===== config.mk =====
export PLATFORM = ihp-sg13g2
export DESIGN_NAME = seq_count_bcd_updn_flat
export DESIGN_NICKNAME = d
export VERILOG_FILES = /design/src/rtl/seq_count_bcd_updn_if.sv /design/src/rtl/seq_count_bcd_updn.sv /design/src/flat_wrapper.sv
export SDC_FILE = /design/constraint.sdc
export NUM_CORES = 1
export LEC_CHECK = 0
export ABC_CLOCK_PERIOD_IN_PS = 1100
export BUFFER_PORTS_ARGS = -buffer_cell sg13g2_buf_2
export CORE_MARGIN = 25
export CORE_UTILIZATION = 27
export DETAILED_ROUTE_END_ITERATION = 8
export PLACE_DENSITY = 0.56
export SLEW_MARGIN = 30
export SYNTH_ARGS = -nofsm -noshare
export SYNTH_HDL_FRONTEND = slang
export SYNTH_SLANG_ARGS = --single-unit

===== constraint.sdc =====
create_clock -name clk -period 1.1 [get_ports clk]
set_input_delay 0.22 -clock clk [delete_from_list [all_inputs] [get_ports clk]]
set_output_delay 0.22 -clock clk [all_outputs]
set_load 0.03 [all_outputs]

===== src/rtl/seq_count_bcd_updn_if.sv =====
// seq_count_bcd_updn_if
// Control/data bundle for the multi-digit BCD up/down counter.
// The master drives the count controls and the load value. The slave (the
// counter) returns the registered count and the combinational terminal count.
interface seq_count_bcd_updn_if #(
   parameter int NDIGITS = 2
);
   logic                   en;
   logic                   up;
   logic                   ld;
   logic [4*NDIGITS-1:0]   ld_val;
   logic [4*NDIGITS-1:0]   out;
   logic                   tc;

   modport master (
      output en,
      output up,
      output ld,
      output ld_val,
      input  out,
      input  tc
   );

   modport slave (
      input  en,
      input  up,
      input  ld,
      input  ld_val,
      output out,
      output tc
   );
endinterface


===== src/rtl/seq_count_bcd_updn.sv =====
// seq_count_bcd_updn
// Parametrised multi-digit decade-style up/down counter. Each 4-bit digit
// counts 0..DIGIT_MAX and the digits cascade within a single clock, so the
// whole count moves by exactly one per enabled edge.
//
// Per-edge priority: load > count > hold. Loaded nibbles above DIGIT_MAX are
// clamped to DIGIT_MAX so out-of-range digit values can never be stored.
// tc is combinational and is meant to feed the en of a downstream counter.
//
// Optional feature macro: SEQ_COUNT_BCD_SAT_EN
//   defined     -> counting up at all-DIGIT_MAX or down at all-0 holds the value
//   not defined -> full wrap-around (default build)
module seq_count_bcd_updn #(
   parameter int NDIGITS   = 2,
   parameter int DIGIT_MAX = 9
) (
   input  logic                 clk,
   input  logic                 reset_n,
   seq_count_bcd_updn_if.slave  bus
);

   localparam int             W        = 4 * NDIGITS;
   localparam logic [3:0]     DMAX     = 4'(DIGIT_MAX);
   localparam logic [3:0]     DZERO    = 4'd0;
   localparam logic [W-1:0]   ALL_ZERO = {W{1'b0}};
   localparam logic [W-1:0]   ALL_MAX  = {NDIGITS{DMAX}};

   // Digit helpers: clamp a loaded nibble, step a digit up or down with wrap.
   function automatic logic [3:0] clamp_digit(input logic [3:0] d);
      logic [3:0] r;
      if (d > DMAX) begin
         r = DMAX;
      end else begin
         r = d;
      end
      return r;
   endfunction

   function automatic logic [3:0] inc_digit(input logic [3:0] d);
      logic [3:0] r;
      if (d == DMAX) begin
         r = DZERO;
      end else begin
         r = d + 4'd1;
      end
      return r;
   endfunction

   function automatic logic [3:0] dec_digit(input logic [3:0] d);
      logic [3:0] r;
      if (d == DZERO) begin
         r = DMAX;
      end else begin
         r = d - 4'd1;
      end
      return r;
   endfunction

   logic [W-1:0] cnt_r;
   logic [W-1:0] cnt_nxt_s;
   logic         all_max_s;
   logic         all_zero_s;
   logic         at_end_s;
   logic         sat_hold_s;

   assign all_max_s  = (cnt_r == ALL_MAX);
   assign all_zero_s = (cnt_r == ALL_ZERO);

   // End of range in the current direction: the state in which the next
   // enabled edge would wrap the whole counter.
   assign at_end_s = bus.up ? all_max_s : all_zero_s;

`ifdef SEQ_COUNT_BCD_SAT_EN
   // Saturating build: suppress the count that would wrap the whole counter.
   assign sat_hold_s = at_end_s;
`else
   // Wrapping build: the count is never suppressed.
   assign sat_hold_s = 1'b0;
`endif

   // Terminal count: asserted the cycle before the wrap edge; no path from ld_val.
   assign bus.tc = bus.en & ~bus.ld & at_end_s;

   // The count register is the output; nothing combinational sits after it.
   assign bus.out = cnt_r;

   // Next-state: load with clamp, or ripple-free cascaded count, or hold.
   always_comb begin
      logic adv_v;
      cnt_nxt_s = cnt_r;
      adv_v     = 1'b1;
      if (bus.ld) begin
         for (int i = 0; i < NDIGITS; i++) begin
            cnt_nxt_s[4*i +: 4] = clamp_digit(bus.ld_val[4*i +: 4]);
         end
      end else if (bus.en && !sat_hold_s) begin
         // adv_v is true for digit i only when every lower digit sits at
         // its end value for the current direction.
         for (int i = 0; i < NDIGITS; i++) begin
            if (adv_v) begin
               if (bus.up) begin
                  cnt_nxt_s[4*i +: 4] = inc_digit(cnt_r[4*i +: 4]);
               end else begin
                  cnt_nxt_s[4*i +: 4] = dec_digit(cnt_r[4*i +: 4]);
               end
            end else begin
               cnt_nxt_s[4*i +: 4] = cnt_r[4*i +: 4];
            end
            if (bus.up) begin
               adv_v = adv_v & (cnt_r[4*i +: 4] == DMAX);
            end else begin
               adv_v = adv_v & (cnt_r[4*i +: 4] == DZERO);
            end
         end
      end else begin
         cnt_nxt_s = cnt_r;
      end
   end

   // Count register with asynchronous clear; any pending load/count is lost.
   always_ff @(posedge clk or negedge reset_n) begin
      if (!reset_n) begin
         cnt_r <= ALL_ZERO;
      end else begin
         cnt_r <= cnt_nxt_s;
      end
   end

endmodule


===== src/flat_wrapper.sv =====
// flat-port wrapper written by rule: the top's interface ports become plain ports
module seq_count_bcd_updn_flat 
#(
   parameter int NDIGITS   = 2,
   parameter int DIGIT_MAX = 9
)
  (clk, reset_n, bus_en, bus_up, bus_ld, bus_ld_val, bus_out, bus_tc);
  seq_count_bcd_updn_if #(.NDIGITS(NDIGITS)) bus_i ();
  input  logic clk;
  input  logic reset_n;
  input wire logic [$bits(bus_i.en)-1:0] bus_en;
  input wire logic [$bits(bus_i.up)-1:0] bus_up;
  input wire logic [$bits(bus_i.ld)-1:0] bus_ld;
  input wire logic [$bits(bus_i.ld_val)-1:0] bus_ld_val;
  output wire logic [$bits(bus_i.out)-1:0] bus_out;
  output wire logic [$bits(bus_i.tc)-1:0] bus_tc;
  assign bus_i.en = bus_en;
  assign bus_i.up = bus_up;
  assign bus_i.ld = bus_ld;
  assign bus_i.ld_val = bus_ld_val;
  assign bus_out = bus_i.out;
  assign bus_tc = bus_i.tc;
  seq_count_bcd_updn #(.NDIGITS(NDIGITS), .DIGIT_MAX(DIGIT_MAX)) u_core (.clk(clk), .reset_n(reset_n), .bus(bus_i));
endmodule

===== ihp-sg13g2_excerpts/config.mk =====
# From ihp-sg13g2/config.mk (excerpt)
# The design's config.mk overrides what is set with ?=.
export DONT_USE_CELLS += \
sg13g2_lgcp_1 \
sg13g2_sighold \
sg13g2_slgcp_1 \
sg13g2_dfrbp_2
export CORE_MARGIN ?= 17.5
export PLACE_DENSITY ?= 0.65
export MIN_ROUTING_LAYER    ?= Metal2
export MAX_ROUTING_LAYER    ?= Metal5

===== ihp-sg13g2_excerpts/tech.lef =====
# From ihp-sg13g2/lef/sg13g2_tech.lef (excerpt)
LAYER Metal2
  TYPE ROUTING ;
  DIRECTION VERTICAL ;
  PITCH 0.48 ;
  WIDTH 0.20 ;
END Metal2
LAYER Metal3
  TYPE ROUTING ;
  DIRECTION HORIZONTAL ;
  PITCH 0.42 ;
  WIDTH 0.20 ;
END Metal3
LAYER Metal4
  TYPE ROUTING ;
  DIRECTION VERTICAL ;
  PITCH 0.48 ;
  WIDTH 0.20 ;
END Metal4
LAYER Metal5
  TYPE ROUTING ;
  DIRECTION HORIZONTAL ;
  PITCH 0.42 ;
  WIDTH 0.20 ;
END Metal5
# From ihp-sg13g2/lef/sg13g2_stdcell.lef (excerpt)
SITE CoreSite
  CLASS CORE ;
  SIZE 0.48 BY 3.78 ;
END CoreSite

===== ihp-sg13g2_excerpts/setRC.tcl =====
# From ihp-sg13g2/setRC.tcl (excerpt)
# Resistance in kohm and capacitance in pF, per um of wire. Final timing uses extracted values instead.
set_layer_rc -layer Metal2 -resistance 2.53519E-03 -capacitance 1.69121E-04
set_layer_rc -layer Metal3 -resistance 1.54329E-03 -capacitance 1.82832E-04
set_layer_rc -layer Metal4 -resistance 6.31424E-04 -capacitance 1.66454E-04
set_layer_rc -layer Metal5 -resistance 6.84051E-04 -capacitance 8.57431E-05
set_wire_rc -signal -resistance 2.07259E-03 -capacitance 1.73072E-04
set_wire_rc -clock -resistance 2.48603E-03 -capacitance 1.44812E-04

===== ihp-sg13g2_excerpts/cells.lib =====
/* Excerpt of the cell library that the flow read, with its values unchanged. It holds, for a
   selection of cell families, the type with the most total area after synthesis (run 1). Some cells
   of the worst setup path after synthesis (run 1) are included. Delay tables are given for some
   arcs of that path, cut to the rows and columns near its slews and loads. Other cells, attributes
   and tables are omitted. */
/* ihp-sg13g2/lib/sg13g2_stdcell_typ_1p20V_25C.lib */
library (sg13g2_stdcell_typ_1p20V_25C) {
  delay_model : table_lookup;
  capacitive_load_unit (1,pf);
  leakage_power_unit : "1pW";
  time_unit : "1ns";
  voltage_unit : "1V";
  nom_temperature : 25;
  nom_voltage : 1.2;
  operating_conditions (sg13g2_stdcell_typ_1p20V_25C) {
    process : 1;
    temperature : 25;
    voltage : 1.2;
  }
  lu_table_template (TIMING_DELAY_7x7ds1) {
    variable_1 : input_net_transition;
    variable_2 : total_output_net_capacitance;
  }
  cell (sg13g2_a21oi_1) {
    area : 9.072;
    cell_leakage_power : 114.477;
    pin (Y) {
      direction : "output";
      function : "!((A1*A2)+B1)";
      timing () {
        related_pin : "A2";
        timing_sense : negative_unate;
        timing_type : combinational;
        cell_fall (TIMING_DELAY_7x7ds1) {
          index_1 ("0.0186, 0.0966, 0.174");
          index_2 ("0.001, 0.0234");
          values ( \
            "0.0437264, 0.138243", \
            "0.0725252, 0.175583", \
            "0.0914559, 0.207923" \
          );
        }
      }
    }
    pin (A1) {
      direction : "input";
      capacitance : 0.00301392;
    }
    pin (A2) {
      direction : "input";
      capacitance : 0.00304949;
    }
    pin (B1) {
      direction : "input";
      capacitance : 0.00287829;
    }
  }
  cell (sg13g2_and4_1) {
    area : 14.5152;
    pin (X) {
      direction : "output";
      function : "(A*B*C*D)";
      timing () {
        related_pin : "D";
        timing_sense : positive_unate;
        timing_type : combinational;
        cell_rise (TIMING_DELAY_7x7ds1) {
          index_1 ("0.0186, 0.0966");
          index_2 ("0.001, 0.0234, 0.039");
          values ( \
            "0.139669, 0.222515, 0.268042", \
            "0.167619, 0.250848, 0.296248" \
          );
        }
      }
    }
    pin (A) {
      direction : "input";
      capacitance : 0.00236977;
    }
    pin (B) {
      direction : "input";
      capacitance : 0.00249579;
    }
    pin (C) {
      direction : "input";
      capacitance : 0.00249119;
    }
    pin (D) {
      direction : "input";
      capacitance : 0.00249915;
    }
  }
  cell (sg13g2_buf_8) {
    area : 23.5872;
    cell_leakage_power : 692.69;
    pin (X) {
      direction : "output";
      function : "A";
    }
    pin (A) {
      direction : "input";
      capacitance : 0.00856578;
    }
  }
  cell (sg13g2_dfrbpq_1) {
    area : 48.9888;
    cell_leakage_power : 510.516;
    pin (Q) {
      direction : "output";
      function : "IQ";
      timing () {
        related_pin : "CLK";
        timing_sense : non_unate;
        timing_type : rising_edge;
        cell_rise (TIMING_DELAY_7x7ds1) {
          index_1 ("0.0186, 0.0966");
          index_2 ("0.0234, 0.039, 0.0648");
          values ( \
            "0.221556, 0.264872, 0.336742", \
            "0.259702, 0.303134, 0.374646" \
          );
        }
      }
    }
    pin (CLK) {
      direction : "input";
      capacitance : 0.00276968;
    }
    pin (D) {
      direction : "input";
      capacitance : 0.00141962;
    }
    pin (RESET_B) {
      direction : "input";
      capacitance : 0.00508666;
    }
    ff (IQ,IQN) {
      clear : "RESET_B'";
      clocked_on : "CLK";
      next_state : "D";
    }
  }
  cell (sg13g2_inv_1) {
    area : 5.4432;
    pin (Y) {
      direction : "output";
      function : "!(A)";
      timing () {
        related_pin : "A";
        timing_sense : negative_unate;
        timing_type : combinational;
        cell_fall (TIMING_DELAY_7x7ds1) {
          index_1 ("0.0966, 0.174, 0.3294");
          index_2 ("0.001, 0.0234, 0.039");
          values ( \
            "0.0396842, 0.11785, 0.155482", \
            "0.0504068, 0.151895, 0.196172", \
            "0.0639681, 0.20284, 0.259958" \
          );
        }
      }
    }
    pin (A) {
      direction : "input";
      capacitance : 0.00286745;
    }
  }
  cell (sg13g2_nor2_2) {
    area : 10.8864;
    pin (Y) {
      direction : "output";
      function : "!(A+B)";
      timing () {
        related_pin : "B";
        timing_sense : negative_unate;
        timing_type : combinational;
        cell_rise (TIMING_DELAY_7x7ds1) {
          index_1 ("0.0186, 0.0966");
          index_2 ("0.001, 0.0234");
          values ( \
            "0.0310609, 0.0993172", \
            "0.0515849, 0.133242" \
          );
        }
      }
    }
    pin (A) {
      direction : "input";
      capacitance : 0.00580332;
    }
    pin (B) {
      direction : "input";
      capacitance : 0.00560432;
    }
  }
  cell (sg13g2_nor4_1) {
    area : 10.8864;
    pin (Y) {
      direction : "output";
      function : "!(A+B+C+D)";
      timing () {
        related_pin : "C";
        timing_sense : negative_unate;
        timing_type : combinational;
        cell_rise (TIMING_DELAY_7x7ds1) {
          index_1 ("0.0186, 0.0966, 0.174");
          index_2 ("0.0234, 0.039");
          values ( \
            "0.364548, 0.54786", \
            "0.390387, 0.574334", \
            "0.414868, 0.598958" \
          );
        }
      }
    }
    pin (A) {
      direction : "input";
      capacitance : 0.00298675;
    }
    pin (B) {
      direction : "input";
      capacitance : 0.003003;
    }
    pin (C) {
      direction : "input";
      capacitance : 0.00297233;
    }
    pin (D) {
      direction : "input";
      capacitance : 0.00283259;
    }
  }
  cell (sg13g2_o21ai_1) {
    area : 9.072;
    cell_leakage_power : 126.64;
    pin (Y) {
      direction : "output";
      function : "!((A1+A2)*B1)";
    }
    pin (A1) {
      direction : "input";
      capacitance : 0.00337155;
    }
    pin (A2) {
      direction : "input";
      capacitance : 0.0033406;
    }
    pin (B1) {
      direction : "input";
      capacitance : 0.00320963;
    }
  }
}

# ---- The excerpt's cells in the synthesized netlist (run 1)
# cell_type n area_um2
set synth_cell_usage {}
lappend synth_cell_usage {dfrbpq_1 8 391.9}
lappend synth_cell_usage {o21ai_1 17 154.2}
lappend synth_cell_usage {buf_8 4 94.3}
lappend synth_cell_usage {a21oi_1 8 72.6}
lappend synth_cell_usage {inv_1 8 43.5}
lappend synth_cell_usage {nor4_1 3 32.7}
lappend synth_cell_usage {nor2_2 2 21.8}
lappend synth_cell_usage {and4_1 1 14.5}
lappend synth_cell_usage {{types not in the excerpt (21)} 53 607.6}
lappend synth_cell_usage {{all cells} 104 1433.1}

# ---- Cell delays on the worst setup path before layout (run 1)
# Ideal clock, no wire load.
dict set report synth_launch {
  path_type {reg-to-output}
  launch_clk_at_ns 0.0000
}
# cell_type pins edges input_transition_ns output_load_pF arc_delay_ns out_arrival_ns
set synth_path_arcs {}
lappend synth_path_arcs {dfrbpq_1 {CLK -> Q} {rise -> rise} 0.0000 0.0442 0.2702 0.2702}
lappend synth_path_arcs {inv_1 {A -> Y} {rise -> fall} 0.1864 0.0109 0.0978 0.3680}
lappend synth_path_arcs {nor2_2 {B -> Y} {fall -> rise} 0.0702 0.0091 0.0725 0.4405}
lappend synth_path_arcs {and4_1 {D -> X} {rise -> rise} 0.0636 0.0031 0.1636 0.6041}
lappend synth_path_arcs {a21oi_1 {A2 -> Y} {rise -> fall} 0.0418 0.0030 0.0608 0.6648}
lappend synth_path_arcs {nor4_1 {C -> Y} {fall -> rise} 0.0461 0.0300 0.4513 1.1161}
dict set report synth_path_end {
  arrival_ns 1.1161
  required_ns 0.8800
  path_slack_ns -0.2361
}

==> results of run 1 <==
layer usage:
metal	up-vias	routed length (um)
Metal5	-	0
Metal4	0	8
Metal3	4	1570
Metal2	377	1950
Metal1	451	-
final cells by class:
cell class,count,area (um^2)
clock buffer,3,43.5
inverter,8,49.0
sequential,8,399
fill,340,3180
multi-input combinational,79,835
timing repair buffer,45,390
through the flow:
| step | power (uW) | utilization |
|---|---|---|
| 4_1_cts | 946 | 0.344 |
| 3_3_place_gp | 766 | 0.331 |
| 6_report | 955 | 0.350 |
| 2_1_floorplan | 707 | - |
| 3_5_place_dp | 774 | 0.331 |
| 5_1_grt | 1010 | 0.350 |
path summary, 6_finish.rpt:
check / from / end / slack (ns)
worst min-delay path: bus_ld_val[5] / u_core.bus.out[5]$_DFFE_PN0P_ / 0.23
worst max-delay path: u_core.bus.out[7]$_DFFE_PN0P_ / bus_tc / -0.03
min in group asynchronous: reset_n / u_core.bus.out[7]$_DFFE_PN0P_ / 0.31
worst min register to register: u_core.bus.out[7]$_DFFE_PN0P_ / u_core.bus.out[7]$_DFFE_PN0P_ / 0.43
worst max register to register: u_core.bus.out[3]$_DFFE_PN0P_ / u_core.bus.out[6]$_DFFE_PN0P_ / 0.09
max in group asynchronous: reset_n / u_core.bus.out[1]$_DFFE_PN0P_ / 0.76
what timing repair did:
| item | CTS | global route |
|---|---|---|
| pin swaps | 4 | 3 |
| endpoints found under the setup margin | 1 | 5 |
| gates cloned | 0 | 0 |
| resized for setup | 1 | 4 |
| setup buffers | 3 | 1 |
cells by family after synthesis:
family,count (synthesis),synth area share
AND/OR/NAND/NOR,36,0.232
buffers and inverters,17,0.163
XOR/XNOR,4,0.0405
multiplexers,3,0.0392
flip-flops,8,0.273
AO/OA/AOI/OAI,36,0.252
worst reg2reg max path, delay by kind of cell, from the launching register on:
| kind | cells | stage delay, ns |
|---|---|---|
| AO/OA/AOI/OAI | 2 | 0.24 |
| flip-flops | 1 | 0.19 |
| AND/OR/NAND/NOR | 1 | 0.17 |
| multiplexers | 1 | 0.19 |
| buffers and inverters | 1 | 0.10 |
cells in the final DEF, fill, tap and decap left out, types with 3 or more instances in the layout:
cell,n
buf_2,26
a21oi_1,7
buf_1,18
a22oi_1,6
xnor2_1,4
a21oi_2,3
dfrbpq_2,4
inv_1,7
nor2b_1,4
buf_4,3
dfrbpq_1,4
nor2_1,5
nand2_1,8
o21ai_1,17
nand4_1,3
report_power, final:
part	switching, uW	internal, uW	total, uW
Sequential	26.0	436	462
Combinational	191	140	331
Clock	62.0	99.5	162
Total	279	675	955
==> impl_metrics.json, run 1 <==
{
  "status": "finished, violations left",
  "violations": "negative setup slack",
  "fin_cells": 143,
  "fin_crit_ns": 1.13,
  "maxCapViolations": 0,
  "drive_above_1_share": 0.308,
  "numCtsBuffers": 3,
  "arrival_ns": 0.91,
  "drv_fanout": 0,
  "die-area_um2": 15100,
  "rsz0062_at_grt": "true",
  "cpPeakStageDelay_ns": 0.21,
  "grtUsagemetal4": 0,
  "power.density_nw_per_um2": 556,
  "ys_warn_count": 1,
  "num_io_pins": 22,
  "fmax_ghz": 0.886,
  "vdd_drop_max_uv": 3270,
  "dr.first_iter.drc_count": 61,
  "rows": 18,
  "netlist.area_leader.share": 0.273,
  "largest_register_ffs": 8,
  "die_w_um": 123,
  "crit_chain": "inv_4 -> nor2_2 -> and4_1 -> a21oi_2 -> nor4_2 -> buf_2",
  "synthFlopType": "dfrbpq_1",
  "slew_headroom": 0.928,
  "ys_types": 29,
  "use_metal2": 0.0800,
  "ff2ff_path_depth": 5,
  "finalNetCount": 158,
  "ys_top_cells_by_area": "dfrbpq_1 27%, o21ai_1 11%, buf_8 6.6%",
  "worst_setup_path_end_kind": "output port",
  "yosys.area.top_type": "dfrbpq_1",
  "ys_seq_elements": 8,
  "clockBufferDepth": 2,
  "finalCritPeriodShare": 1.03,
  "cp_top_family": "simple AND/OR/NAND/NOR gates",
  "min_path_cells": 3,
  "metal3_usage": 0.0527,
  "final_area_um2": 1720,
  "grt_pass1_wl_um": 5610,
  "clk_pin_slew_ns": 0.04,
  "yosys.cell_count.top_type": "o21ai_1",
  "tapCellCount": 0,
  "num_antenna_cells": 0,
  "finalSetupTns_ns": -0.0289,
  "cp_max_fo": 3,
  "place_ws_ns": -0.0210,
  "required_ns": 0.88,
  "post_drt_wl_per_cell_um": 24.7,
  "skew_ns": 0.00293,
  "drv_slew": 0,
  "hold_violations": 0,
  "vias_per_cell": 5.82,
  "dpl_cell_area_um2": 1620,
  "antenna_found_initial": 0,
  "synth_commonest_cells": "17 x o21ai_1, 8 x a21oi_1, 8 x dfrbpq_1, 8 x inv_1, 8 x nand2_1",
  "root_buffer": "buf_4",
  "slowest_stage": "dfrbpq_2",
  "htree_levels": 1,
  "timing.hold.ws_ns": 0.232,
  "overflow": 0,
  "path_depth": 6,
  "initial_core_util": 0.293,
  "die_y_um": 123,
  "synthesis.nets": 117,
  "grt_max_degree": 9,
  "syn2layout_area_growth_pct": 19.7,
  "wl_um": 3530,
  "syn-mean-instance-area_um2": 13.8,
  "dpl.cell_count": 136,
  "cts_tree": "built",
  "clock_sinks": 8,
  "synth-seq-area-share": 0.273,
  "dp_hpwl_um": 2820,
  "synthCells": 104,
  "p_leak_uw": 0.205,
  "postCtsHoldBufs": 0,
  "start_kind": "flop",
  "portBuffers": 21,
  "setup_viol": 1,
  "vias": 832,
  "place_congestion": 0.503,
  "grtUsageTotal": 0.0324,
  "setup_slack_ns": -0.0289,
  "worst_pin_slew_ns": 0.181,
  "netlist_area_um2": 1430,
  "antenna_left": 0,
  "firstDrtPassIters": 4,
  "crit_buf_inv": 2,
  "holdCritPathClass": "input pin to flop",
  "core_um2": 4900,
  "worstSetupPathType": "flop to output port",
  "busiest_layer": "Metal2",
  "insertion_delay_ns": 0.16,
  "grt_pass1_vias": 867,
  "drc": 0
}
Power figures use the tool's default switching activity.
==> run 2: changes to the inputs <==
PLACE_DENSITY = 0.48   (was 0.56)
==> impl_metrics.json, run 2 (synthesis results as in run 1) <==
{
  "die_w_um": 123,
  "clk_pin_slew_ns": 0.04,
  "r2r_end": "u_core.bus.out[5]$_DFFE_PN0P_",
  "drive_above_1_share": 0.313,
  "post_drt_wl_per_cell_um": 24.2,
  "postCtsHoldBufs": 0,
  "drv_slew": 0,
  "ff2ff_path_depth": 7,
  "worstSetupPathType": "flop to output port",
  "power.density_nw_per_um2": 556,
  "power.share.switching": 0.296,
  "fin_crit_ns": 1.12,
  "setup_slack_ns": -0.0212,
  "dr.first_iter.drc_count": 38,
  "p_leak_uw": 0.207,
  "holdCritPathClass": "input pin to flop",
  "power.share.combinational": 0.340,
  "multi_input_area_um2": 835,
  "crit_path_end": "bus_tc",
  "overflow": 0,
  "die_y_um": 123,
  "arrival_ns": 0.90,
  "numCtsBuffers": 3,
  "reg2reg_from": "u_core.bus.out[3]$_DFFE_PN0P_",
  "seqCellArea_um2": 399,
  "slew_headroom": 0.934,
  "vdd_drop_max_uv": 3320,
  "grt_pass1_vias": 862,
  "drv_fanout": 0,
  "cts_tree": "built",
  "hold_violations": 0,
  "clkPwrFrac": 0.181,
  "vias_per_cell": 5.85,
  "grt_max_degree": 9,
  "internal_power_uw": 671,
  "grtUsageTotal": 0.0312,
  "fillCellCount": 331,
  "tapCellCount": 0,
  "num_antenna_cells": 0,
  "finalNetCount": 159,
  "violations": "negative setup slack",
  "p_switching_uw": 283,
  "layout_common_cells": "27 x buf_2, 18 x buf_1, 17 x o21ai_1",
  "rsz0062_at_grt": "true",
  "sequentialPowerShare": 0.479,
  "core_um2": 4900,
  "wl_um": 3490,
  "worst_pin_slew_ns": 0.165,
  "rows": 18,
  "finalCritPeriodShare": 1.02,
  "root_buffer": "buf_4",
  "mostFrequentLayoutCell": "buf_2",
  "cp_max_fo": 3,
  "critPathLaunch": "u_core.bus.out[7]$_DFFE_PN0P_",
  "clock_sinks": 8,
  "portBuffers": 21,
  "place_congestion": 0.505,
  "skew_ns": 0.000788,
  "syn2layout_area_growth_pct": 19.7,
  "maxCapViolations": 0,
  "status": "finished, violations left",
  "antenna_left": 0,
  "largest_register_ffs": 8,
  "dp_hpwl_um": 2830,
  "num_io_pins": 22,
  "die-area_um2": 15100,
  "place_ws_ns": -0.0124,
  "grt_pass1_wl_um": 5430,
  "reg2reg_slack_ns": 0.09,
  "vias": 843,
  "initial_core_util": 0.293,
  "start_kind": "flop",
  "drc": 0,
  "fmax_ghz": 0.892,
  "firstDrtPassIters": 4,
  "required_ns": 0.88,
  "setup_viol": 1,
  "finalSetupTns_ns": -0.0212,
  "clockBufferDepth": 2,
  "insertion_delay_ns": 0.16,
  "antenna_found_initial": 0,
  "worst_setup_path_end_kind": "output port",
  "htree_levels": 1
}
## run 2: cell count changes in the layout (fill, tap and decap cells not counted)
cell	before	now
buf_2	26	27
buf_4	3	4
buf_8	1	0
## run 2: worst min-delay path by stage
stage	start	depth (start not counted)	slack, ns	to
after global placement	bus_ld_val[6]	3	0.39	u_core.bus.out[6]$_DFFE_PN0P_
after global routing	bus_ld_val[6]	3	0.22	u_core.bus.out[6]$_DFFE_PN0P_
after CTS	bus_ld_val[6]	3	0.22	u_core.bus.out[6]$_DFFE_PN0P_
after floorplan	reset_n	0	0.32	u_core.bus.out[1]$_DFFE_PN0P_
final	bus_ld_val[2]	3	0.22	u_core.bus.out[2]$_DFFE_PN0P_
after detailed placement	bus_ld_val[6]	3	0.39	u_core.bus.out[6]$_DFFE_PN0P_
## run 2: final cells by class
cell class                      count  share of cell area
Multi-Input combinational cell     79               0.486
Sequential cell                     8               0.233
Timing Repair Buffer               46               0.227
Inverter                            8              0.0285
Clock buffer                        3              0.0254
## run 2: metal layers
layer / GRT usage / vias to the layer above / wire (um)
Metal1: - / 453 / -
Metal5: 0 / - / 0
Metal4: 0.00239 / 0 / 90
Metal2: 0.0725 / 375 / 1780
Metal3: 0.0523 / 15 / 1610
## run 2: critical path: stages, from the launching register on
cell	delay (ns)
dfrbpq_2	0.21
inv_4	0.03
nor2_2	0.06
and4_1	0.15
a21oi_2	0.06
nor4_2	0.09
buf_2	0.14
## run 2: power groups by stage
stage | registers, uW | clock network [uW] | logic (uW)
final | 457 | 172 | 324
after global routing | 460 | 191 | 358
after floorplan | 495 | 0 | 212
after global placement | 464 | 0 | 304
after detailed placement | 463 | 0 | 308
after CTS | 457 | 178 | 319
## run 2: metrics by stage
stage / total power (uW) / hold slack [ns] / cell area [um^2] / instances / utilization
2_1_floorplan: 707 / 0.316 / 1480 / 104 / -
3_3_place_gp: 768 / 0.391 / 1630 / 137 / 0.333
3_5_place_dp: 771 / 0.393 / 1630 / 137 / 0.333
4_1_cts: 954 / 0.216 / 1700 / 143 / 0.347
5_1_grt: 1010 / 0.217 / 1720 / 144 / 0.350
6_report: 954 / 0.222 / 1720 / 144 / 0.350
## run 2: repair_timing
action | in CTS | in global routing
endpoints found under the setup margin | 1 | 4
pin swaps | 4 | 2
gates cloned | 0 | 0
resized for setup | 1 | 4
setup buffers | 3 | 1
==> run 3: changes to the inputs <==
SETUP_SLACK_MARGIN = 0.1   (was not set)
==> impl_metrics.json, run 3 (synthesis results as in run 1) <==
{
  "status": "finished, violations left",
  "violations": "negative setup slack",
  "drv_fanout": 0,
  "insertion_delay_ns": 0.16,
  "fin_crit_ns": 1.16,
  "antenna_left": 0,
  "postCtsHoldBufs": 0,
  "num_antenna_cells": 0,
  "rsz0062_at_grt": "true",
  "firstDrtPassIters": 4,
  "finalNetCount": 160,
  "cp_max_fo": 3,
  "timing.hold.ws_ns": 0.222,
  "cts_tree": "built",
  "syn2layout_area_growth_pct": 30.6,
  "drv_slew": 0,
  "post_drt_wl_per_cell_um": 24.5,
  "worstSetupPathType": "flop to output port",
  "slew_headroom": 0.934,
  "setup_viol": 1,
  "hold_violations": 0,
  "antenna_found_initial": 0,
  "largest_register_ffs": 8,
  "setup_slack_ns": -0.0579,
  "clock_sinks": 8,
  "required_ns": 0.88,
  "fillCellCount": 340,
  "power.density_nw_per_um2": 548,
  "rows": 18,
  "portBuffers": 21,
  "p_leak_uw": 0.198,
  "maxCapViolations": 0,
  "worst_pin_slew_ns": 0.166,
  "vdd_drop_max_uv": 2660,
  "place_congestion": 0.484,
  "wl_um": 3570,
  "multi_input_area_um2": 846,
  "worst_setup_path_end_kind": "output port",
  "grtUsageTotal": 0.0326,
  "die-area_um2": 15100,
  "drc": 0,
  "die_w_um": 123,
  "dpl_cell_area_um2": 1630,
  "clockBufferDepth": 2,
  "num_io_pins": 22,
  "fmax_ghz": 0.864,
  "start_kind": "flop",
  "seqCellArea_um2": 401,
  "mostFrequentLayoutCell": "buf_2",
  "dp_hpwl_um": 2760,
  "drive_above_1_share": 0.390,
  "overflow": 0,
  "final_area_um2": 1870,
  "grt_max_degree": 9,
  "vias": 869,
  "grt_pass1_wl_um": 5620,
  "numCtsBuffers": 3,
  "dr.first_iter.drc_count": 73,
  "die_y_um": 123,
  "holdCritPathClass": "input pin to flop",
  "core_um2": 4900,
  "finalCritPeriodShare": 1.05,
  "grt_pass1_vias": 893,
  "initial_core_util": 0.293,
  "htree_levels": 1,
  "root_buffer": "buf_4",
  "layout_common_cells": "29 x buf_2, 17 x o21ai_1, 13 x buf_1",
  "tapCellCount": 0,
  "vias_per_cell": 5.95,
  "skew_ns": 0.00570,
  "clk_pin_slew_ns": 0.04,
  "arrival_ns": 0.94
}
-- run 3: changes by cell type in the layout (fill, tap and decap cells not counted), moves of 2 or more --
cell     change
buf_2        +2
inv_2        +3
buf_1        -5
a21oi_1      -2
buf_16       +2
a21oi_2      +2
buf_8        +3
inv_1        -2
-- run 3: path summary, 6_finish.rpt --
path / startpoint / end / slack (ns) / cells after the start
worst max-delay path: u_core.bus.out[7]$_DFFE_PN0P_ / bus_tc / -0.06 / 6
worst min-delay path: bus_ld_val[6] / u_core.bus.out[6]$_DFFE_PN0P_ / 0.22 / 3
worst max register to register: u_core.bus.out[4]$_DFFE_PN0P_ / u_core.bus.out[6]$_DFFE_PN0P_ / 0.10 / 5
worst min register to register: u_core.bus.out[7]$_DFFE_PN0P_ / u_core.bus.out[7]$_DFFE_PN0P_ / 0.44 / 3
max in group asynchronous: reset_n / u_core.bus.out[2]$_DFFE_PN0P_ / 0.76 / 1
min in group asynchronous: reset_n / u_core.bus.out[7]$_DFFE_PN0P_ / 0.31 / 1
-- run 3: timing repair --
item,in CTS,in global routing
pin swaps,5,9
endpoints found under the hold margin,0,0
gates resized for setup,6,16
gates cloned,0,0
setup buffers,6,1
setup endpoints to repair,2,9
-- run 3: report_power, final --
group | internal, uW | switching [uW]
Sequential | 437 | 28.3
Combinational | 185 | 198
Clock | 110 | 67.6
Total | 732 | 294
-- run 3: metrics by stage --
step | utilization | power [uW] | setup WS, ns | std cells | TNS (ns)
3_3_place_gp | 0.333 | 772 | -0.000157 | 135 | -0.000157
2_1_floorplan | - | 713 | 0.0153 | 104 | 0
3_5_place_dp | 0.333 | 776 | -0.0387 | 135 | -0.0403
6_report | 0.382 | 1030 | -0.0579 | 146 | -0.0579
4_1_cts | 0.356 | 975 | -0.0785 | 145 | -0.0785
5_1_grt | 0.382 | 1080 | -0.130 | 146 | -0.130
-- run 3: final cells by class --
type	count	share of cell area
inverter	8	0.0262
multi-input combinational	79	0.452
clock buffer	4	0.0271
sequential	8	0.214
timing repair buffer	47	0.281
-- run 3: critical path, stage by stage, from the launching register on --
cell and delay [ns]:
dfrbpq_2 0.21, inv_2 0.04, nor2_2 0.06, and4_1 0.15, a21oi_2 0.06, nor4_2 0.10, buf_2 0.15
-- run 3: routing by layer --
layer | wire length, um | global-route usage | vias up
Metal4 | 165 | 0 | 0
Metal5 | 0 | 0 | -
Metal1 | - | - | 458
Metal3 | 1550 | 0.0518 | 26
Metal2 | 1860 | 0.0817 | 385
